`src/rtl/debug_dump_tx.sv`:
```
// Debug-link UART reporter: streams A5, PC, REGS, MEM, LATCH words (MSB byte first), 5A over 8N1 TX.
// Word FSM walks the debug read ports; an internal byte transmitter paces it through a load/tx_done handshake.
module debug_dump_tx #(
   parameter int CLK_DIV     = 868,
   parameter int N_REGS      = 32,
   parameter int MEM_WORDS   = 32,
   parameter int LATCH_WORDS = 20,
   parameter int SETTLE      = 2
) (
   input  logic        clk,
   input  logic        rst,
   input  logic        start,
   input  logic [31:0] inPC,
   input  logic [31:0] inFRData,
   input  logic [31:0] inMemData,
   input  logic [31:0] inLatch,
   output logic [31:0] outDebugAddress,
   output logic [6:0]  outControlLatchMux,
   output logic        out_debug_on,
   output logic        busy,
   output logic        done,
   output logic        TX
);

   localparam int DIV_W = (CLK_DIV > 2) ? $clog2(CLK_DIV) : 1;

   typedef enum logic [2:0] {
      S_IDLE, S_HDR, S_SET, S_WAIT, S_CAP, S_SEND, S_TRL, S_DONE
   } state_t;

   typedef enum logic [1:0] {
      PH_PC, PH_REG, PH_MEM, PH_LAT
   } phase_t;

   state_t      state_q;
   phase_t      phase_q;
   logic [31:0] idx_q;
   logic [31:0] pc_q;
   logic [31:0] word_q;
   logic [2:0]  byte_q;
   logic [7:0]  wait_q;
   logic        busy_q;
   logic        done_q;
   logic [31:0] addr_q;
   logic [6:0]  mux_q;

   logic             tx_q;
   logic             tx_busy_q;
   logic [DIV_W-1:0] div_q;
   logic [3:0]       bit_q;
   logic [7:0]       sh_q;
   logic             tx_done;

   logic        ld_d;
   logic [7:0]  ld_byte_d;
   logic [31:0] cap_word;
   phase_t      adv_ph;
   logic [31:0] adv_idx;
   logic        adv_trl;

   assign outDebugAddress    = addr_q;
   assign outControlLatchMux = mux_q;
   assign out_debug_on       = busy_q;
   assign busy               = busy_q;
   assign done               = done_q;
   assign TX                 = tx_q;

   assign tx_done = tx_busy_q && (bit_q == 4'd9) && (div_q == DIV_W'(CLK_DIV - 1));

   always_comb begin
      cap_word = inLatch;
      case (phase_q)
         PH_PC:   cap_word = pc_q;
         PH_REG:  cap_word = inFRData;
         PH_MEM:  cap_word = inMemData;
         default: cap_word = inLatch;
      endcase
   end

   // Next word after the current one: stay in phase, or fall through empty phases to the trailer.
   always_comb begin
      adv_trl = 1'b0;
      adv_ph  = phase_q;
      adv_idx = idx_q + 32'd1;
      case (phase_q)
         PH_PC: begin
            adv_idx = '0;
            if (N_REGS > 0)           adv_ph  = PH_REG;
            else if (MEM_WORDS > 0)   adv_ph  = PH_MEM;
            else if (LATCH_WORDS > 0) adv_ph  = PH_LAT;
            else                      adv_trl = 1'b1;
         end
         PH_REG: begin
            if (idx_q == 32'(N_REGS - 1)) begin
               adv_idx = '0;
               if (MEM_WORDS > 0)        adv_ph  = PH_MEM;
               else if (LATCH_WORDS > 0) adv_ph  = PH_LAT;
               else                      adv_trl = 1'b1;
            end
         end
         PH_MEM: begin
            if (idx_q == 32'(MEM_WORDS - 1)) begin
               adv_idx = '0;
               if (LATCH_WORDS > 0) adv_ph  = PH_LAT;
               else                 adv_trl = 1'b1;
            end
         end
         default: begin
            if (idx_q == 32'(LATCH_WORDS - 1)) adv_trl = 1'b1;
         end
      endcase
   end

   always_comb begin
      ld_d      = 1'b0;
      ld_byte_d = word_q[31:24];
      case (state_q)
         S_IDLE, S_DONE: begin
            if (start) begin
               ld_d      = 1'b1;
               ld_byte_d = 8'hA5;
            end
         end
         S_CAP: begin
            ld_d      = 1'b1;
            ld_byte_d = cap_word[31:24];
         end
         S_SEND: begin
            if (byte_q != 3'd4 && !tx_busy_q) ld_d = 1'b1;
         end
         S_TRL: begin
            if (byte_q == 3'd0) begin
               ld_d      = 1'b1;
               ld_byte_d = 8'h5A;
            end
         end
         default: ld_d = 1'b0;
      endcase
   end

   always_ff @(posedge clk or posedge rst) begin
      if (rst) begin
         tx_q      <= 1'b1;
         tx_busy_q <= 1'b0;
         div_q     <= '0;
         bit_q     <= '0;
         sh_q      <= '0;
      end else if (ld_d && !tx_busy_q) begin
         tx_q      <= 1'b0;
         tx_busy_q <= 1'b1;
         div_q     <= '0;
         bit_q     <= '0;
         sh_q      <= ld_byte_d;
      end else if (tx_busy_q) begin
         if (div_q == DIV_W'(CLK_DIV - 1)) begin
            div_q <= '0;
            if (bit_q == 4'd9) begin
               tx_busy_q <= 1'b0;
               tx_q      <= 1'b1;
            end else begin
               bit_q <= bit_q + 4'd1;
               if (bit_q == 4'd8) begin
                  tx_q <= 1'b1;
               end else begin
                  tx_q <= sh_q[0];
                  sh_q <= {1'b0, sh_q[7:1]};
               end
            end
         end else begin
            div_q <= div_q + DIV_W'(1);
         end
      end
   end

   always_ff @(posedge clk or posedge rst) begin
      if (rst) begin
         state_q <= S_IDLE;
         phase_q <= PH_PC;
         idx_q   <= '0;
         pc_q    <= '0;
         word_q  <= '0;
         byte_q  <= '0;
         wait_q  <= '0;
         busy_q  <= 1'b0;
         done_q  <= 1'b0;
         addr_q  <= '0;
         mux_q   <= '0;
      end else begin
         done_q <= 1'b0;
         case (state_q)
            S_IDLE, S_DONE: begin
               if (start) begin
                  state_q <= S_HDR;
                  busy_q  <= 1'b1;
                  pc_q    <= inPC;
                  phase_q <= PH_PC;
                  idx_q   <= '0;
                  addr_q  <= '0;
                  mux_q   <= '0;
               end else begin
                  state_q <= S_IDLE;
               end
            end
            S_HDR: begin
               if (tx_done) state_q <= S_CAP;
            end
            S_SET: begin
               wait_q  <= '0;
               state_q <= (SETTLE > 1) ? S_WAIT : S_CAP;
            end
            S_WAIT: begin
               if (wait_q == 8'(SETTLE - 2)) state_q <= S_CAP;
               else                          wait_q  <= wait_q + 8'd1;
            end
            S_CAP: begin
               // First byte leaves straight from the read port; the rest are shifted up.
               word_q  <= {cap_word[23:0], 8'h00};
               byte_q  <= 3'd1;
               state_q <= S_SEND;
            end
            S_SEND: begin
               if (byte_q != 3'd4) begin
                  if (!tx_busy_q) begin
                     byte_q <= byte_q + 3'd1;
                     word_q <= {word_q[23:0], 8'h00};
                  end
               end else if (tx_done) begin
                  if (adv_trl) begin
                     state_q <= S_TRL;
                     byte_q  <= 3'd0;
                     addr_q  <= '0;
                     mux_q   <= '0;
                  end else begin
                     state_q <= S_SET;
                     phase_q <= adv_ph;
                     idx_q   <= adv_idx;
                     addr_q  <= (adv_ph == PH_LAT) ? 32'd0 : adv_idx;
                     mux_q   <= (adv_ph == PH_LAT) ? adv_idx[6:0] : 7'd0;
                  end
               end
            end
            S_TRL: begin
               if (byte_q == 3'd0) begin
                  byte_q <= 3'd1;
               end else if (tx_done) begin
                  state_q <= S_DONE;
                  busy_q  <= 1'b0;
                  done_q  <= 1'b1;
               end
            end
            default: state_q <= S_IDLE;
         endcase
      end
   end

endmodule
```
`config.mk`:
```
export PLATFORM = ihp-sg13g2
export DESIGN_NAME = debug_dump_tx
export DESIGN_NICKNAME = d
export VERILOG_FILES = /design/src/rtl/debug_dump_tx.sv
export SDC_FILE = /design/constraint.sdc
export NUM_CORES = 1
export LEC_CHECK = 0
export BUFFER_PORTS_ARGS = -buffer_cell sg13g2_buf_2
export CAP_MARGIN = 10
export CORE_MARGIN = 25
export CORE_UTILIZATION = 50
export CTS_BUF_LIST = sg13g2_buf_4
export DETAILED_ROUTE_END_ITERATION = 10
export PLACE_DENSITY = 0.73
export SKIP_CTS_REPAIR_TIMING = 1
export SLEW_MARGIN = 20
export SYNTH_ARGS = -nofsm -noshare
export SYNTH_HDL_FRONTEND = slang
export SYNTH_SLANG_ARGS = --single-unit
```
`constraint.sdc`:
```
create_clock -name clk -period 6.5 [get_ports clk]
set_clock_uncertainty 0.15 [all_clocks]
set_input_delay 0.975 -clock clk [delete_from_list [all_inputs] [get_ports clk]]
set_output_delay 0.975 -clock clk [all_outputs]
set_load 0.01 [all_outputs]
```
# [Word level (Yosys, flattened, before mapping)]
# Index checks and enable logic that the tools add are counted.
[op_classes] reduce_logical=30 mux=84 eq_ne=33 addsub=5
[ops] op="32-bit 2-to-1 mux" n=11
[ops] op="32-bit case mux with 2 select lines" n=4
[ops] op="32-bit case mux with 3 select lines" n=1
[ops] op="32-bit by 5-bit equality test with 1-bit output, second input constant" n=2
[ops] op="8-bit 2-to-1 mux" n=8
[ops] op="3-bit 2-to-1 mux" n=12
[ops] op="7-bit 2-to-1 mux" n=5
[ops] op="32-bit by 1-bit adder with 32-bit output, second input constant" n=1
[ops] op="10-bit 2-to-1 mux" n=3
[ops] op="2-bit inequality test, second input constant" n=14
[ops] op="8-bit case mux with 3 select lines" n=1
[ops] op="1-bit 2-to-1 mux" n=21
[ops] op="3-bit case mux with 7 select lines" n=1
[ops] op="4-bit 2-to-1 mux" n=4
[ops] op="8-bit case mux with 2 select lines" n=1
[ops] op="7-bit case mux with 2 select lines" n=1
[ops] op="3-bit equality test, second input constant" n=4
[ops] op="2-bit 2-to-1 mux" n=6
[ops] op="3-bit inequality test, second input constant" n=4
[ops] op="4-bit AND reduction" n=3
[ops] op="2-bit nonzero test" n=6
[ops] op="10-bit by 1-bit adder with 10-bit output, second input constant" n=1
[ops] op="10-bit equality test, second input constant" n=1
[ops] op="5-bit AND reduction" n=2
[ops] op="24 further kinds" n=35
[totals] elab_cells=168 reg_bits=177 output_inout_bits=43 input_bits=131

# [Longest topological paths before layout]
[depth] depth_word=9 depth_mapped=11 depth_no_buf=6

# [Least setup slack after synthesis]
# No wires, ideal clock.
[synth_timing] path_type="input to register" startpoint="input port start" endpoint="register pc_q[10]" path_buffers=3 setup_slack_ns=4.494 cell_stages=6 arrival_ns=1.735 setup_time_ns=0.122 required_time_ns=6.228 path_cell_list="inv_1 -> a21o_1 -> buf_1 -> buf_1 -> buf_1 -> mux2_1"
[synth_via] elab_chain_cells=1
[synth_lines] item="start: declaration" line="12" source="input logic start,"
[synth_lines] item="2-bit AND reduction (no line)"
[synth_lines] item="end signal: assignment" line="195" source="pc_q <= inPC;"
[synth_lines] item="end: declaration" line="38" source="logic [31:0] pc_q;"
# Every way passes these cells.
# A chain may end at the register's enable or synchronous reset.

# [Worst setup path in the final report]
[layout_timing] startpoint="register phase_q[0]" endpoint="register word_q[23]"
[layout_via] elab_chain_cells=3 word_cells_on_any_way=5 classes_between="eq/ne: 2; mux: 2; reduce/logical: 1"
[layout_lines] item="start: declaration" line="36" source="phase_t phase_q;"
[layout_lines] item="start signal: assignment" line="235" source="phase_q <= adv_ph;"
[layout_lines] item="2-bit equality test (tied with other cells)" line="72" source="case (phase_q)"
[layout_lines] item="32-bit case mux with 3 select lines *" line="72"
[layout_lines] item="32-bit case mux with 2 select lines *" line="190" source="case (state_q)"
[layout_lines] item="end signal: assignment" line="217" source="word_q <= {cap_word[23:0], 8'h00};"
[layout_lines] item="end signal: assignment" line="225" source="word_q <= {word_q[23:0], 8'h00};"
[layout_lines] item="end: declaration" line="39" source="logic [31:0] word_q;"
# Every way passes the cells marked *; elsewhere a longest branch is shown, timed or not.

==> metrics.md <==
| Metric | Value |
|---|---|
| Sw Ratio | `0.167` |
| Max-cap viol count | `0` |
| Violated checks | `fanout limit` |
| Port Buffer Count | `173` |
| Top post-synthesis cells by count | `169 x dfrbpq_1, 121 x nand2_1, 107 x o21ai_1` |
| Total Wirelength | `35.8 mm` |
| LEAKAGE | `between 900 and 1000 nW` |
| Critical Path RT | `between 6 and 7 ns` |
| Initial antenna violation count | `0` |
| Setup crit start | `phase_q[0]` |
| Drt first-iter violations | `around 500` |
| Yosys Warn Count | `1` |
| Distinct cells, synth | `33` |
| Root Driver | `buf_4` |
| Share of layout cells above drive strength 1 | `0.186` |
| Clock buffer depth | `3` |
| Top Usage Layer GRT | `Metal2` |
| Max-slew violations | `0` |
| Fill count | `about 1,800` |
| Inst Count DP | `around 1,200` |
| Metal4 wire length | `approximately 920 um` |
| Count leader, synth | `dfrbpq_1` |
| Seq pwr share | `0.667` |
| IO Pins | `174` |
| CP Capture Type | `flop` |
| Cell Area, Synth | `approximately 17,000 sq um` |
| Slew headroom | `0.780` |
| Status | `complete, but fails checks` |
| Reg2reg start | `phase_q[0]` |
| Sequential share of the synthesized area | `0.482` |
| Clock power share | `0.252` |
| Metal3 WL | `15.4 mm` |
| Setup_tns | `0 ns` |
| CP Launch Type | `flop` |
| IR drop worst, VDD | `roughly 1.4 mV` |
| Syn Nets | `between 1,000 and 1,500` |
| Die Wd | `between 200 and 250 um` |
| Post-synth top flop | `dfrbpq_1` |
| Antenna Nets Post-Route | `0` |
| Final setup violation count | `0` |
| Final cell count without fillers | `1,228` |
| Hold path startpoint | `word_q[19]` |
| Synth Register Bits | `between 150 and 200` |
| Avg Cell Area, Syn | `17.4 sq um` |
| TritonCTS Sinks | `~170` |
| Layout area overhead | `13.0%` |
| Minimum clock period | `roughly 2.6 ns` |
| Nets | `between 1,000 and 1,500` |
| Vias in the first global route | `a little over 8,000` |
| Period utilisation layout | `0.404` |
| H-Tree Level Count | `5` |
| Fmax | `~380 MHz` |
| Wire per inst | `29.1 um` |
| Metal3 global-route usage | `0.134` |
| Starting density of the core | `0.513` |
| Combinational Power Share | `0.081` |
| GRT Residual Overflow | `0` |
| Clock latency on the worst-skew pair | `0.40 ns` |
| Core area | `roughly 34,000 sq um` |
| Final count of hold timing violations | `0` |
| Pint | `between 1.5 and 2 mW` |
| Pwr/cell area | `around 110 nW/um^2` |
| WL Metal2 | `19.5 mm` |
| Arrival time worst endpoint | `2.74 ns` |
| Die Height | `roughly 240 um` |
| Vias per cell | `~6.4` |
| Die ar. | `around 55,000 sq um` |
| Storage cell area | `between 8000 and 9000 sq um` |
| HP Class | `flop to flop` |
| TritonRoute pass-1 iters | `5` |
| Pin count of the biggest net entering global routing | `17` |
| Total net switching power | `about 360 uW` |
| CTS buffer count | `between 40 and 50` |
| Tapcells | `0` |
| Worst-path clk slew | `~0.04 ns` |
| Area contributors post-synth | `dfrbpq_1 48%, mux4_1 7.1%, o21ai_1 5.6%` |
| Vias post-DR | `about 8,000` |
| Post-synth top area share | `0.482` |
| Post-detailed-route DRC marker count | `0` |
| Routing usage on Metal2 | `0.219` |
| Maximum fanout along the worst path | `8` |
| Routing usage on Metal4 | `0.000316` |
| Antenna cells | `0` |
| Synth area leader | `dfrbpq_1` |
| First-pass GRT wire length | `55.6 mm` |
| Tot GR Track Use | `0.0861` |
| RePlAce Congestion | `between 0.5 and 0.6` |
| RSZ-0062 raised after global routing | `no` |
| Cell Rows | `48` |
| HPWL after DPL | `~28 mm` |
| Multi-input logic area | `roughly 7800 sq um` |
| CTS tree | `done` |
| WS Path Type | `flop to flop` |
| Max-fanout violation count | `1` |
| Mapped Cells | `about 990` |
| Least-Margin Pin Slew | `0.552 ns` |
[metrics by stage]
step | hold WS [ns] | power [mW] | worst slack (ns) | instance area [sq um] | util
2_1_floorplan | 0.111 | 1.58 | 2.29 | 17200 | -
3_3_place_gp | 0.123 | 1.62 | 3.71 | 18700 | 0.557
3_5_place_dp | 0.125 | 1.63 | 3.66 | 18700 | 0.557
4_1_cts | 0.138 | 2.16 | 3.86 | 19400 | 0.579
5_1_grt | 0.149 | 2.22 | 3.70 | 19400 | 0.579
6_report | 0.136 | 2.15 | 3.88 | 19400 | 0.579
[sequential cells by signal (all words and copies together) (netlist names)]
signal / count
state_q: 3
tx_busy_q: 1
byte_q: 3
div_q: 10
busy: 1
TX: 1
pc_q: 32
word_q: 24
outControlLatchMux: 7
done: 1
idx_q: 32
phase_q: 2
outDebugAddress: 32
bit_q: 4
wait_q: 8
sh_q: 8
[cell type report]
type,instances,area share
Multi-Input combinational cell,681,0.404
Inverter,53,0.0148
Clock inverter,9,0.00252
Timing Repair Buffer,267,0.116
Clock buffer,49,0.0366
Sequential cell,169,0.426
[worst paths after layout]
path | endpoint | slack, ns | depth (start not counted)
setup / recovery | word_q[23] | 3.88 | 9
hold / removal | word_q[19] | 0.14 | 2
setup reg to reg | word_q[23] | 3.88 | 9
hold reg to reg | word_q[19] | 0.14 | 2
max in group asynchronous | outControlLatchMux[5] | 4.06 | 8
min in group asynchronous | pc_q[13] | 0.80 | 2
[worst max-delay path, cell delays in order, from the launching register on]
cell and delay, ns:
dfrbpq_1 0.25, buf_1 0.35, buf_1 0.31, buf_1 0.25
buf_1 0.30, buf_1 0.34, mux4_1 0.32, and2_1 0.08
a21oi_1 0.09, o21ai_1 0.07
[power by group through the flow]
stage,registers (mW),logic (mW),clock network (mW)
2_1_floorplan,1.45,0.124,0
3_3_place_gp,1.45,0.171,0
3_5_place_dp,1.45,0.174,0
4_1_cts,1.44,0.175,0.548
5_1_grt,1.44,0.189,0.595
6_report,1.44,0.174,0.543
[metal layers]
metal,part of all wire,vias to the layer above
Metal1,-,4100
Metal2,0.54,3603
Metal3,0.43,192
Metal4,0.026,0
Metal5,0,-
[logic make-up (layout without fill, tap and decap cells)]
logic type                after synthesis  in the layout  share of synthesized area
DFF                                   169            169                      0.482
muxes                                  72             72                      0.113
buffers and inverters                 139            378                     0.0619
xor gates and xnor gates               35             35                     0.0295
and+or+nand+nor                       360            360                      0.187
AOI/OAI and AO/OA                     214            214                      0.127
[cells in the final DEF, fill, tap and decap left out, types with 3 or more instances in the layout]
| master | count |
|---|---|
| a221oi_1 | 6 |
| buf_4 | 49 |
| buf_1 | 94 |
| inv_1 | 62 |
| a22oi_1 | 14 |
| nand3b_1 | 5 |
| a21oi_1 | 36 |
| buf_2 | 173 |
| xor2_1 | 5 |
| nor2_1 | 35 |
| nand4_1 | 31 |
| and2_1 | 27 |
| xnor2_1 | 30 |
| nand3_1 | 46 |
| a21o_1 | 51 |
| and4_1 | 3 |
| nand2_1 | 121 |
| dfrbpq_1 | 169 |
| nor2b_1 | 3 |
| nor4_2 | 4 |
| nor3_1 | 24 |
| or2_1 | 3 |
| and3_1 | 4 |
| or3_1 | 3 |
| o21ai_1 | 107 |
| mux4_1 | 32 |
| nand2b_1 | 28 |
| mux2_1 | 40 |
| or4_1 | 4 |
| nor4_1 | 17 |
No activity file was read; power rests on OpenSTA's default activity.
